[config.mk]
export PLATFORM = ihp-sg13g2
export DESIGN_NAME = pmu_power_sequencer
export DESIGN_NICKNAME = d
export VERILOG_FILES = /design/src/rtl/pmu_io_pkg.sv /design/src/rtl/pmu_io_debounce.sv /design/src/rtl/pmu_power_sequencer.sv
export SDC_FILE = /design/constraint.sdc
export NUM_CORES = 1
export LEC_CHECK = 0
export BUFFER_PORTS_ARGS = -buffer_cell sg13g2_buf_2
export CAP_MARGIN = 25
export CORE_ASPECT_RATIO = 1.75
export CORE_MARGIN = 20
export CORE_UTILIZATION = 60
export DETAILED_ROUTE_END_ITERATION = 12
export GPL_TIMING_DRIVEN = 0
export PLACE_DENSITY_LB_ADDON = 0.15
export SLEW_MARGIN = 20
export SYNTH_ARGS = -nofsm -noshare
export SYNTH_HDL_FRONTEND = slang
export SYNTH_SLANG_ARGS = --single-unit
[constraint.sdc]
create_clock -name CLOCK -period 2.3 [get_ports CLOCK]
set_input_delay 0.69 -clock CLOCK [delete_from_list [all_inputs] [get_ports CLOCK]]
set_output_delay 0.69 -clock CLOCK [all_outputs]
set_load 0.005 [all_outputs]
[src/rtl/pmu_io_pkg.sv]
// Shared PMU GPIO bit map and FSM state encodings for the power sequencer.
package pmu_io_pkg;

  localparam int GPO_KILL_REQ = 0;
  localparam int GPO_PWR_ACK  = 1;

  localparam int GPI_PWR_REQ    = 0;
  localparam int GPI_KILL_CNT   = 1;
  localparam int GPI_KILL_ABORT = 2;
  localparam int GPI_PWR_LVL    = 3;
  localparam int GPI_KILL_DONE  = 4;

  typedef logic [1:0] btn_state_t;
  localparam btn_state_t B_IDLE = 2'd0;
  localparam btn_state_t B_REQ  = 2'd1;
  localparam btn_state_t B_ACK  = 2'd2;

  typedef logic [1:0] kill_state_t;
  localparam kill_state_t K_IDLE  = 2'd0;
  localparam kill_state_t K_COUNT = 2'd1;
  localparam kill_state_t K_KILL  = 2'd2;

endpackage

[src/rtl/pmu_io_debounce.sv]
// Two-flop synchroniser followed by a stability counter; o_db follows the
// synchronised input only after it has differed for DEBOUNCE_CYCLES cycles.
module pmu_io_debounce #(
  parameter int DEBOUNCE_CYCLES = 3000000
) (
  input  logic i_clk,
  input  logic i_rst_n,
  input  logic i_async,
  output logic o_db
);

  localparam int CW = $clog2(DEBOUNCE_CYCLES + 1);
  localparam logic [CW-1:0] C_LAST = CW'(DEBOUNCE_CYCLES - 1);

  logic          r_sync1;
  logic          r_sync2;
  logic          r_db;
  logic [CW-1:0] r_cnt;

  always_ff @(posedge i_clk or negedge i_rst_n) begin
    if (!i_rst_n) begin
      r_sync1 <= 1'b0;
      r_sync2 <= 1'b0;
      r_db    <= 1'b0;
      r_cnt   <= '0;
    end else begin
      r_sync1 <= i_async;
      r_sync2 <= r_sync1;
      // Any return to the current level restarts the stability window.
      if (r_sync2 == r_db) begin
        r_cnt <= '0;
      end else if (r_cnt == C_LAST) begin
        r_db  <= r_sync2;
        r_cnt <= '0;
      end else begin
        r_cnt <= r_cnt + 1'b1;
      end
    end
  end

  assign o_db = r_db;

endmodule

[src/rtl/pmu_power_sequencer.sv]
// Power-button request/acknowledge handshake and delayed, terminal power-kill
// between the PS PMU GPIO and the board power-control pins.
module pmu_power_sequencer
  import pmu_io_pkg::*;
#(
  parameter int CLOCK_FREQUENCE = 300000000,
  parameter int DEBOUNCE_CYCLES = 3000000,
  parameter int POWERKILL_DELAY = 300000000
) (
  input  logic        CLOCK,
  input  logic        RESETN,
  input  logic [31:0] PMU_GPO,
  output logic [31:0] PMU_GPI,
  input  logic        POWER_INT,
  output logic        KILL_POWER
);

  localparam int KW = $clog2(POWERKILL_DELAY + 1);
  localparam logic [KW-1:0] K_LAST = KW'(POWERKILL_DELAY - 1);

  generate
    if (CLOCK_FREQUENCE < 1 || DEBOUNCE_CYCLES < 1 || POWERKILL_DELAY < 1) begin : g_param_check
      $error("pmu_power_sequencer: CLOCK_FREQUENCE, DEBOUNCE_CYCLES and POWERKILL_DELAY must be >= 1");
    end
  endgenerate

  logic w_db;
  logic w_db_rise;
  logic w_kill_req;
  logic w_pwr_ack;
  logic w_unused_gpo;

  btn_state_t  r_btn_state;
  logic        r_db_prev;
  logic        r_pwr_req;

  kill_state_t r_kill_state;
  logic [KW-1:0] r_kill_cnt;
  logic        r_kill_counting;
  logic        r_kill_abort;
  logic        r_kill;

  assign w_kill_req   = PMU_GPO[GPO_KILL_REQ];
  assign w_pwr_ack    = PMU_GPO[GPO_PWR_ACK];
  assign w_unused_gpo = &{1'b0, PMU_GPO[31:2]};

  pmu_io_debounce #(
    .DEBOUNCE_CYCLES(DEBOUNCE_CYCLES)
  ) u_debounce (
    .i_clk  (CLOCK),
    .i_rst_n(RESETN),
    .i_async(POWER_INT),
    .o_db   (w_db)
  );

  assign w_db_rise = w_db & ~r_db_prev;

  // Edges seen outside B_IDLE are dropped, so a held button yields one request.
  always_ff @(posedge CLOCK or negedge RESETN) begin
    if (!RESETN) begin
      r_btn_state <= B_IDLE;
      r_db_prev   <= 1'b0;
      r_pwr_req   <= 1'b0;
    end else begin
      r_db_prev <= w_db;
      case (r_btn_state)
        B_IDLE: begin
          if (w_db_rise) begin
            r_btn_state <= B_REQ;
            r_pwr_req   <= 1'b1;
          end
        end
        B_REQ: begin
          if (w_pwr_ack) begin
            r_btn_state <= B_ACK;
            r_pwr_req   <= 1'b0;
          end
        end
        B_ACK: begin
          if (!w_pwr_ack) begin
            r_btn_state <= B_IDLE;
          end
        end
        default: begin
          r_btn_state <= B_IDLE;
          r_pwr_req   <= 1'b0;
        end
      endcase
    end
  end

  // K_KILL has no exit other than reset; the counter stops at its terminal value.
  always_ff @(posedge CLOCK or negedge RESETN) begin
    if (!RESETN) begin
      r_kill_state    <= K_IDLE;
      r_kill_cnt      <= '0;
      r_kill_counting <= 1'b0;
      r_kill_abort    <= 1'b0;
      r_kill          <= 1'b0;
    end else begin
      case (r_kill_state)
        K_IDLE: begin
          if (w_kill_req) begin
            r_kill_state    <= K_COUNT;
            r_kill_cnt      <= '0;
            r_kill_abort    <= 1'b0;
            r_kill_counting <= 1'b1;
          end
        end
        K_COUNT: begin
          if (!w_kill_req) begin
            r_kill_state    <= K_IDLE;
            r_kill_abort    <= 1'b1;
            r_kill_counting <= 1'b0;
          end else if (r_kill_cnt == K_LAST) begin
            r_kill_state    <= K_KILL;
            r_kill          <= 1'b1;
            r_kill_counting <= 1'b0;
          end else begin
            r_kill_cnt <= r_kill_cnt + 1'b1;
          end
        end
        K_KILL: begin
          r_kill <= 1'b1;
        end
        default: begin
          r_kill_state    <= K_IDLE;
          r_kill_counting <= 1'b0;
        end
      endcase
    end
  end

  always_comb begin
    PMU_GPI                 = '0;
    PMU_GPI[GPI_PWR_REQ]    = r_pwr_req;
    PMU_GPI[GPI_KILL_CNT]   = r_kill_counting;
    PMU_GPI[GPI_KILL_ABORT] = r_kill_abort;
    PMU_GPI[GPI_PWR_LVL]    = w_db;
    PMU_GPI[GPI_KILL_DONE]  = r_kill;
  end

  assign KILL_POWER = r_kill;

endmodule

==> results of run 1 <==
kinds of logic after synthesis:
| family | count (synthesis) |
|---|---|
| compound gates | 22 |
| xor+xnor | 37 |
| buf+inv | 50 |
| flops | 62 |
| mux | 5 |
| other cells | 1 |
| simple gates | 175 |
power groups by stage:
stage	Clock, mW	Combinational (mW)	Sequential, mW
floorplan	0	0.0498	1.52
global placement	0	0.0759	1.52
detailed placement	0	0.0842	1.53
CTS	0.835	0.0845	1.51
global route	0.878	0.100	1.51
finish	0.818	0.0872	1.51
metal layers:
metal   routed length (um)  track usage  vias to the layer above
Metal5                  17            0                        -
Metal1                   -            -                     1350
Metal3                3170       0.0864                       53
Metal2                6410        0.227                     1117
Metal4                 353      0.00192                        2
sequential cells by signal (all words and copies together), names as in the netlist:
register,count
u_debounce.r_sync2,1
KILL_POWER,1
r_kill_cnt,29
r_kill_abort,1
u_debounce.o_db,1
r_pwr_req,1
r_kill_state,2
r_btn_state,2
r_db_prev,1
u_debounce.r_sync1,1
u_debounce.r_cnt,22
cell usage in the layout, fill, tap and decap left out, types with 12 or more instances in the layout:
master / Yosys / routed
sg13g2_dfrbpq_1: 62 / 62
sg13g2_buf_1: 38 / 56
sg13g2_nor2_1: 53 / 53
sg13g2_xor2_1: 29 / 29
sg13g2_tielo: 1 / 27
sg13g2_nand3_1: 25 / 25
sg13g2_nand4_1: 22 / 22
sg13g2_nand2_1: 21 / 21
sg13g2_buf_8: 1 / 17
sg13g2_o21ai_1: 12 / 12
area by class of cell:
| class | instances | area share |
|---|---|---|
| Timing Repair Buffer | 28 | 0.0330 |
| Clock buffer | 17 | 0.0584 |
| Inverter | 9 | 0.00731 |
| Sequential cell | 62 | 0.453 |
| Multi-Input combinational cell | 239 | 0.369 |
| Clock inverter | 2 | 0.00162 |
| Buffer | 41 | 0.0482 |
| Tie cell | 27 | 0.0292 |
final timing paths:
| kind | from | endpoint | slack [ps] | depth (start not counted) |
|---|---|---|---|---|
| max | r_kill_cnt[6]$_DFFE_PN0P_ | r_kill_cnt[24]$_DFFE_PN0P_ | 520 | 7 |
| min | u_debounce.r_sync1$_DFF_PN0_ | u_debounce.r_sync2$_DFF_PN0_ | 190 | 0 |
| max reg2reg | r_kill_cnt[6]$_DFFE_PN0P_ | r_kill_cnt[24]$_DFFE_PN0P_ | 520 | 7 |
| min reg2reg | u_debounce.r_sync1$_DFF_PN0_ | u_debounce.r_sync2$_DFF_PN0_ | 190 | 0 |
| max in group asynchronous | RESETN | u_debounce.r_cnt[16]$_DFF_PN0_ | 1110 | 4 |
| min in group asynchronous | RESETN | r_kill_state[0]$_DFFE_PN0P_ | 680 | 2 |
worst reg2reg max path: cells and delay by family, from the launching register on:
kind,cells,stage delay [ps]
simple gates,4,970
xor+xnor,1,130
flops,1,250
buf+inv,2,320
==> run metrics, run 1 <==
Post-synth top flop=sg13g2_dfrbpq_1; total number of vias=2522; number of max-fanout violations in the final report=1; data required time at the worst endpoint=2500 ps; Final Total Pwr=2.42 mW; number of optimization iterations in the first detailed-route pass=5; number of I/O port buffers=10; clock skew after layout=3.93 ps; commonest cells in the synthesized netlist=62 x sg13g2_dfrbpq_1, 53 x sg13g2_nor2_1, 38 x sg13g2_buf_1, 29 x sg13g2_xor2_1, 25 x sg13g2_nand3_1; number of resized instances in the post-cts repair step=0; cell accounting for the most synthesized area=sg13g2_dfrbpq_1; GRT overflow=0; P_int=2.05 mW; area delta synth->final=13.8%; pwr/cell area=361 nW/um^2; largest net degree at the start of global routing=17; synthesized-area fraction occupied by xor and xnor cells=0.0911; overall track demand over capacity in global routing=0.0750; clock power share=0.339; CP dominant cell by count=sg13g2_nand4_1; # Post-CTS Setup Buffers=0; sw frac=0.154; fill count=442; CP Buf/Inv Count=2; cells along the critical path=nand4_1 > nor4_2 > buf_8 > buf_1 > nand4_1 > xor2_1 > nor2_2; proportion of synthesized area in mux cells=0.0154; clock tree from TritonCTS=done; Syn Inst Count=352; proportion of layout cells with a drive suffix above 1=0.0824; dominant combinational cell family by area after synthesis=simple AND/OR/NAND/NOR gates; number of endpoints with negative hold slack in the final report=0; insertion delay of the later-clocked pin in the worst-skew pair=330 ps; IO Count=68; width of the die=115 um; chip height=171 um; total DRC errors in the routed layout=0; Peak Freq=563 MHz; CP peak stage delay=400 ps; total area of sequential cells=3040 um^2; initial antenna violation count=0; post-route fraction of the period consumed by the critical path=0.772; worst slew slack as a fraction of its limit=0.835; slack of the critical path=524 ps; DP Wirelength=7590 um; Antenna Nets Post-Route=0; total of hold buffers inserted after clock tree synthesis=0; DRC marker count from the first detailed-route iteration=133; drt total wl=9950 um; top cells by area in the synthesized netlist=sg13g2_dfrbpq_1 52%, sg13g2_xor2_1 7.1%, sg13g2_nor2_1 6.5%, sg13g2_buf_1 4.7%, sg13g2_nand4_1 4.1%; cell with the most instances after synthesis=sg13g2_dfrbpq_1; Diodes inserted=0; Avg Synthesized Cell Area=16.7 um^2; area of the die=19700 um^2; peak supply drop=1810 uV; cell family with the largest share of critical-path delay=simple AND/OR/NAND/NOR gates; Clock transition at path regs=30 ps; Post-Synthesis Cell Area=5890 um^2; final max-slew violation count=0; Max FO, Critical Path=8; Sink Count=62; total of max-cap violations=0; type of element launching the critical path=register; Sum Neg Setup Slack=0 ps; CTS Buf Count=17; Sw Pwr=0.372 mW; basic-gate share of the synthesized area counting and, or, nand and nor cells=0.278; sequential group share of total power=0.625; core region area=9280 um^2; Placer Congestion=0.482; area of combinational cells with multiple inputs=2480 um^2; cell area after layout=6710 um^2; failing checks=fanout limit; slowest stage cell on the critical path=sg13g2_nor4_2; initial core utilization=0.635; final cell count without fillers=425; cell at the root of the clock tree=sg13g2_buf_4; classification of the worst-slack hold path=register to register; number of global-route vias before repair=2483; top-area cell type share of the netlist area=0.515; DP Worst Slack=379 ps; tap cells=0; Compound-Gate Fraction of Synth Area=0.0354; unrepaired setup endpoints after global routing=no; H-tree lvl count=4; Comb pwr share=0.036; crit path time final=1780 ps; final standard cell utilization of the core=0.723; DR vias/cell=5.93; Leak=191 nW; distinct cell type count after synthesis=32; critical path arrival=1980 ps; Slew @ Worst Pin=413 ps; flip-flop and latch count after synthesis=62; Seq/Total Area, Yosys=0.515; result of the run=complete, but fails checks; post-layout net count=460; Critical Setup Path Class=register to register; post-placement cell area=6300 um^2; wire length of the first global-routing pass=15900 um; Critical Path End Type=register; Yosys Warn Count=1; number of buffers on the longest clock path=2; placement row count=33; final routed wire length divided by cell count=23.4 um; Cell Count Post-Placement=406; Final Hold Slack=192 ps; Finish-stage setup viols=0
(Power assumes the default switching activity.)
==> run 2: changes to the inputs <==
- CORE_UTILIZATION: 60 -> 56
- clock period: 2.3 -> 1.7 ns (I/O delays scaled with it)
==> run 2 against run 1 <==
- clock power is 36% higher
- fmax up 11%
- via count increased by 2.1%
- critical endpoint unchanged
- the run still ends with fanout limit unresolved
- worst hold slack better by 5.1 ps
- cell count rose by 1.2%
- critical path depth is 1 higher
- largest cell class unchanged
==> run metrics, run 2 (synthesis results as in run 1) <==
result of the run=complete, but fails checks; failing checks=fanout limit; insertion delay of the later-clocked pin in the worst-skew pair=330 ps (about the same); fill count=523 (+18%); number of optimization iterations in the first detailed-route pass=4 (-1); Final Hold Slack=197 ps (+5.06 ps); tap cells=0 (unchanged); Clock transition at path regs=30 ps (about the same); number of resized instances in the post-cts repair step=0 (unchanged); Most flops, register=r_kill_cnt; IO Count=68 (unchanged); width of the die=118 um (+2.3%); core region area=10200 um^2 (+10%); number of global-route vias before repair=2513 (+1.2%); largest net degree at the start of global routing=17 (unchanged); Leak=248 nW (+30%); Sink Count=62 (unchanged); area of the die=20700 um^2 (+5.0%); H-tree lvl count=4 (unchanged); placement row count=35 (+6.1%); area of combinational cells with multiple inputs=2480 um^2 (unchanged); Peak Freq=625 MHz (+11%); total number of vias=2574 (+2.1%); final max-slew violation count=0 (unchanged); initial antenna violation count=0 (unchanged); number of endpoints with negative hold slack in the final report=0 (unchanged); clock tree from TritonCTS=done; Critical Setup Path Class=register to register; P_int=2.77 mW (+35%); worst slew slack as a fraction of its limit=0.842 (+0.00694); Final Total Pwr=3.28 mW (+36%); type of element launching the critical path=register; proportion of layout cells with a drive suffix above 1=0.0860 (+0.00369); total of max-cap violations=0 (unchanged); Comb pwr share=0.037 (about the same); unrepaired setup endpoints after global routing=no; WL Metal4=168 um (-52%); pwr/cell area=486 nW/um^2 (+35%); peak supply drop=3900 uV (+120%); Detail Route Metal3 WL=3610 um (+14%); Max FO, Critical Path=8 (unchanged); final standard cell utilization of the core=0.660 (-0.0628); data required time at the worst endpoint=1910 ps (-590 ps); Diodes inserted=0 (unchanged); Slew @ Worst Pin=395 ps (-17.4 ps); total area of sequential cells=3040 um^2 (unchanged); chip height=176 um (+2.7%); wire length of the first global-routing pass=16200 um (+2.2%); registers with the highest flip-flop counts=r_kill_cnt (29), u_debounce.r_cnt (22); Finish-stage setup viols=0 (unchanged); classification of the worst-slack hold path=register to register; sw frac=0.156 (+0.00167); cell area after layout=6750 um^2 (+0.60%); CTS Buf Count=17 (unchanged); Critical Path End Type=register; DR vias/cell=5.99 (+0.88%); critical path arrival=1810 ps (-170 ps); clock skew after layout=3.65 ps (-0.284 ps); crit path time final=1600 ps (-176 ps); GRT overflow=0 (unchanged); final routed wire length divided by cell count=23.6 um (+0.87%); number of max-fanout violations in the final report=1 (unchanged); clock power share=0.339 (about the same); total DRC errors in the routed layout=0 (unchanged); post-route fraction of the period consumed by the critical path=0.941 (+0.169); Sum Neg Setup Slack=0 ps (unchanged); Top Layer Used=Metal4; Antenna Nets Post-Route=0 (unchanged); overall track demand over capacity in global routing=0.0717 (-0.00330); cell at the root of the clock tree=sg13g2_buf_4; max reg flops=29 (unchanged); number of I/O port buffers=10 (unchanged); number of buffers on the longest clock path=2 (unchanged); most used cells in the layout excluding fill and tap cells=62 x sg13g2_dfrbpq_1, 59 x sg13g2_buf_1, 53 x sg13g2_nor2_1, 29 x sg13g2_xor2_1, 27 x sg13g2_tielo; post-layout net count=465 (+1.1%); DRC marker count from the first detailed-route iteration=158 (+19%); post-placement cell area=6300 um^2 (unchanged); most common cell after layout, fill and taps aside=sg13g2_dfrbpq_1; Placer Congestion=0.491 (+1.9%); sequential group share of total power=0.624 (about the same); DRT Metal2 WL=6380 um (-0.50%); DP Wirelength=7790 um (+2.7%); Sw Pwr=0.510 mW (+37%); area delta synth->final=14.5%; drt total wl=10200 um (+2.1%); initial core utilization=0.576 (-0.0586)
-- run 2: worst max-delay path: stages (launching register included) --
cell	delay (ps)
sg13g2_dfrbpq_1	250
sg13g2_nand4_1	350
sg13g2_nor4_2	150
sg13g2_buf_2	140
sg13g2_buf_8	80
sg13g2_buf_1	160
sg13g2_nand4_1	150
sg13g2_xor2_1	130
sg13g2_nor2_2	50
-- run 2: metal layers --
metal   vias to the layer above  GRT usage
Metal4                        0   0.000691
Metal3                       39     0.0922
Metal5                        -          0
Metal1                     1361          -
Metal2                     1174      0.209
-- run 2: timing repair --
action	CTS	global route
pin swaps	1	2
endpoints found under the setup margin	7	4
setup buffers	2	3
cloned	0	0
hold buffers	0	0
-- run 2: path summary, 6_finish.rpt --
path                       cells past startpoint                    startpoint                      endpoint  slack, ps
max                                            8     r_kill_cnt[0]$_DFFE_PN0P_    r_kill_cnt[24]$_DFFE_PN0P_        100
min                                            0  u_debounce.r_sync1$_DFF_PN0_  u_debounce.r_sync2$_DFF_PN0_        200
max reg2reg                                    8     r_kill_cnt[0]$_DFFE_PN0P_    r_kill_cnt[24]$_DFFE_PN0P_        100
min reg2reg                                    0  u_debounce.r_sync1$_DFF_PN0_  u_debounce.r_sync2$_DFF_PN0_        200
max in group asynchronous                      5                        RESETN    r_kill_cnt[28]$_DFFE_PN0P_        540
min in group asynchronous                      3                        RESETN     r_kill_cnt[7]$_DFFE_PN0P_        650
-- run 2: cell type report --
type,instances,area share
Buffer,41,0.0479
Clock buffer,17,0.0581
Multi-Input combinational cell,239,0.367
Clock inverter,2,0.00161
Timing Repair Buffer,33,0.0387
Inverter,9,0.00726
Tie cell,27,0.0290
Sequential cell,62,0.450
-- run 2: through the flow --
stage | setup slack [ps] | std cells
2_1_floorplan | 363 | 378
3_3_place_gp | 117 | 388
3_5_place_dp | -67.3 | 406
4_1_cts | 103 | 427
5_1_grt | 5.65 | 430
6_report | 99.8 | 430
-- run 2: power by group through the flow --
stage | clock network, mW | registers (mW) | logic (mW)
3_3_place_gp | 0 | 2.06 | 0.102
4_1_cts | 1.13 | 2.05 | 0.115
3_5_place_dp | 0 | 2.06 | 0.115
6_report | 1.11 | 2.05 | 0.121
5_1_grt | 1.19 | 2.05 | 0.139
2_1_floorplan | 0 | 2.06 | 0.0674
==> run 3: changes to the inputs <==
- PLACE_DENSITY: unset -> 0.93
- PLACE_DENSITY_LB_ADDON: 0.15 -> unset
==> run 3 against run 2 <==
- the run still ends with fanout limit unresolved
- highest routed layer is now Metal5
- combinational power barely moved
- design area fell by 0.32%
- worst setup slack improved by 6.1 ps
- clock-buffer cell count did not move
- global-route usage rose by 0.27 points
- critical path depth fell by 1
==> run metrics, run 3 (synthesis results as in run 1) <==
initial antenna violation count=0 (unchanged); type of element launching the critical path=register; proportion of layout cells with a drive suffix above 1=0.0845 (-0.00154); launch instance of the worst min-delay path=u_debounce.r_sync1$_DFF_PN0_; crit path time final=1590 ps (-6.09 ps); Antenna Nets Post-Route=0 (unchanged); final max-slew violation count=0 (unchanged); number of optimization iterations in the first detailed-route pass=4 (unchanged); H-tree lvl count=4 (unchanged); total of hold buffers inserted after clock tree synthesis=0 (unchanged); Sink Count=62 (unchanged); DR vias/cell=6.33 (+5.8%); clock skew after layout=3.35 ps (-0.301 ps); number of buffers on the longest clock path=2 (unchanged); most common cell after layout, fill and taps aside=sg13g2_dfrbpq_1; CP dominant cell by count=sg13g2_nand4_1; number of max-fanout violations in the final report=1 (unchanged); GRT overflow=0 (unchanged); DRT Metal2 WL=6250 um (-2.1%); post-layout net count=461 (-0.86%); Detail Route Metal3 WL=3590 um (-0.39%); core region area=10200 um^2 (unchanged); initial core utilization=0.576 (unchanged); cells along the critical path=nand4_1 > nor4_2 > buf_8 > buf_1 > nand4_1 > xor2_1 > nor2_2; IO Count=68 (unchanged); Most flops, register=r_kill_cnt; total of max-cap violations=0 (unchanged); cell family with the largest share of critical-path delay=simple AND/OR/NAND/NOR gates; area delta synth->final=14.1%; critical path arrival=1800 ps (about the same); slowest stage cell on the critical path=sg13g2_nand4_1; chip height=176 um (unchanged); Placer Congestion=0.494 (+0.67%); tap cells=0 (unchanged); origin of the critical flop-to-flop path=r_kill_cnt[6]$_DFFE_PN0P_; area of the die=20700 um^2 (unchanged); most used cells in the layout excluding fill and tap cells=62 x sg13g2_dfrbpq_1, 57 x sg13g2_buf_1, 53 x sg13g2_nor2_1, 29 x sg13g2_xor2_1, 27 x sg13g2_tielo; pwr/cell area=488 nW/um^2 (+0.47%); Finish-stage setup viols=0 (unchanged); max reg flops=29 (unchanged); Critical Setup Path Class=register to register; DRC marker count from the first detailed-route iteration=190 (+20%); Critical Path End Type=register; Leak=254 nW (+2.7%); worst slew slack as a fraction of its limit=0.844 (+0.00150); CP peak stage delay=320 ps (-30 ps); DP Worst Slack=-76.8 ps (-9.48 ps); data required time at the worst endpoint=1910 ps (about the same); drt total wl=10800 um (+6.1%); number of I/O port buffers=10 (unchanged); Diodes inserted=0 (unchanged); number of endpoints with negative hold slack in the final report=0 (unchanged); WL Metal4=900 um (+440%); peak supply drop=3100 uV (-21%); post-route fraction of the period consumed by the critical path=0.938 (-0.00358); width of the die=118 um (unchanged); largest net degree at the start of global routing=17 (unchanged); overall track demand over capacity in global routing=0.0743 (+0.00267); total number of vias=2697 (+4.8%); number of global-route vias before repair=2487 (-1.0%); fill count=496 (-5.2%); failing checks=fanout limit; insertion delay of the later-clocked pin in the worst-skew pair=330 ps (about the same); result of the run=complete, but fails checks; final routed wire length divided by cell count=25.3 um (+7.1%); clock tree from TritonCTS=done; Max FO, Critical Path=8 (unchanged); total DRC errors in the routed layout=0 (unchanged); CTS Buf Count=17 (unchanged); wire length of the first global-routing pass=16600 um (+2.0%); area of combinational cells with multiple inputs=2490 um^2 (+0.44%); Clock transition at path regs=30 ps (about the same); placement row count=35 (unchanged); Final Hold Slack=194 ps (-2.87 ps); registers with the highest flip-flop counts=r_kill_cnt (29), u_debounce.r_cnt (22); Slew @ Worst Pin=392 ps (-3.76 ps); unrepaired setup endpoints after global routing=no; CP Buf/Inv Count=2 (-1); cell at the root of the clock tree=sg13g2_buf_4; launch point of the critical path=r_kill_cnt[6]$_DFFE_PN0P_; DP Wirelength=7890 um (+1.3%); classification of the worst-slack hold path=register to register; total area of sequential cells=3040 um^2 (unchanged); Peak Freq=627 MHz (+0.38%); slack of the critical path=106 ps (+6.09 ps)
[run 3: changes by cell type in the layout (fill, tap and decap cells not counted)]
cell,before,now
sg13g2_nor4_2,3,4
sg13g2_buf_2,13,11
sg13g2_nor4_1,4,3
sg13g2_buf_1,59,57
[run 3: cell type report]
cell class / count / area share
plain buffers: 41 / 0.0480
flip-flops and latches: 62 / 0.452
multi-input cells: 239 / 0.370
clock inverters: 2 / 0.00162
tie cells: 27 / 0.0291
repair buffers: 29 / 0.0340
inverters: 9 / 0.00729
clock buffers: 17 / 0.0583
[run 3: what timing repair did]
item                       4_1_cts  5_1_grt
pin swaps                        1        0
setup endpoints to repair        4        8
setup buffers                    1        0
resized for setup                0        1
[run 3: report_power, final]
| group | switching [mW] | total (mW) | internal (mW) |
|---|---|---|---|
| registers | 0.0346 | 2.05 | 2.01 |
| clock network | 0.401 | 1.11 | 0.711 |
| logic | 0.0794 | 0.124 | 0.0446 |
[run 3: per-stage QoR]
step	util	power, mW	std cells	area [um^2]	setup TNS [ps]
3_3_place_gp	0.604	2.17	388	6170	0
2_1_floorplan	-	2.12	378	6080	0
5_1_grt	0.658	3.38	426	6720	0
6_report	0.658	3.28	426	6720	0
4_1_cts	0.657	3.30	426	6710	0
3_5_place_dp	0.617	2.18	406	6300	-381
[run 3: layer usage]
| layer | vias to the layer above | global-route usage | share of wire |
|---|---|---|---|
| Metal1 | 1358 | - | - |
| Metal2 | 1225 | 0.229 | 0.58 |
| Metal3 | 112 | 0.0838 | 0.33 |
| Metal4 | 2 | 0.00483 | 0.084 |
| Metal5 | - | 0 | 0.0029 |
[run 3: path summary, 6_finish.rpt]
| path | depth (start not counted) | slack (ps) | endpoint |
|---|---|---|---|
| setup / recovery | 7 | 110 | r_kill_cnt[24]$_DFFE_PN0P_ |
| hold / removal | 0 | 190 | u_debounce.r_sync2$_DFF_PN0_ |
| setup reg to reg | 7 | 110 | r_kill_cnt[24]$_DFFE_PN0P_ |
| hold reg to reg | 0 | 190 | u_debounce.r_sync2$_DFF_PN0_ |
| max in group asynchronous | 5 | 400 | u_debounce.r_cnt[11]$_DFF_PN0_ |
| min in group asynchronous | 3 | 640 | u_debounce.r_cnt[5]$_DFF_PN0_ |
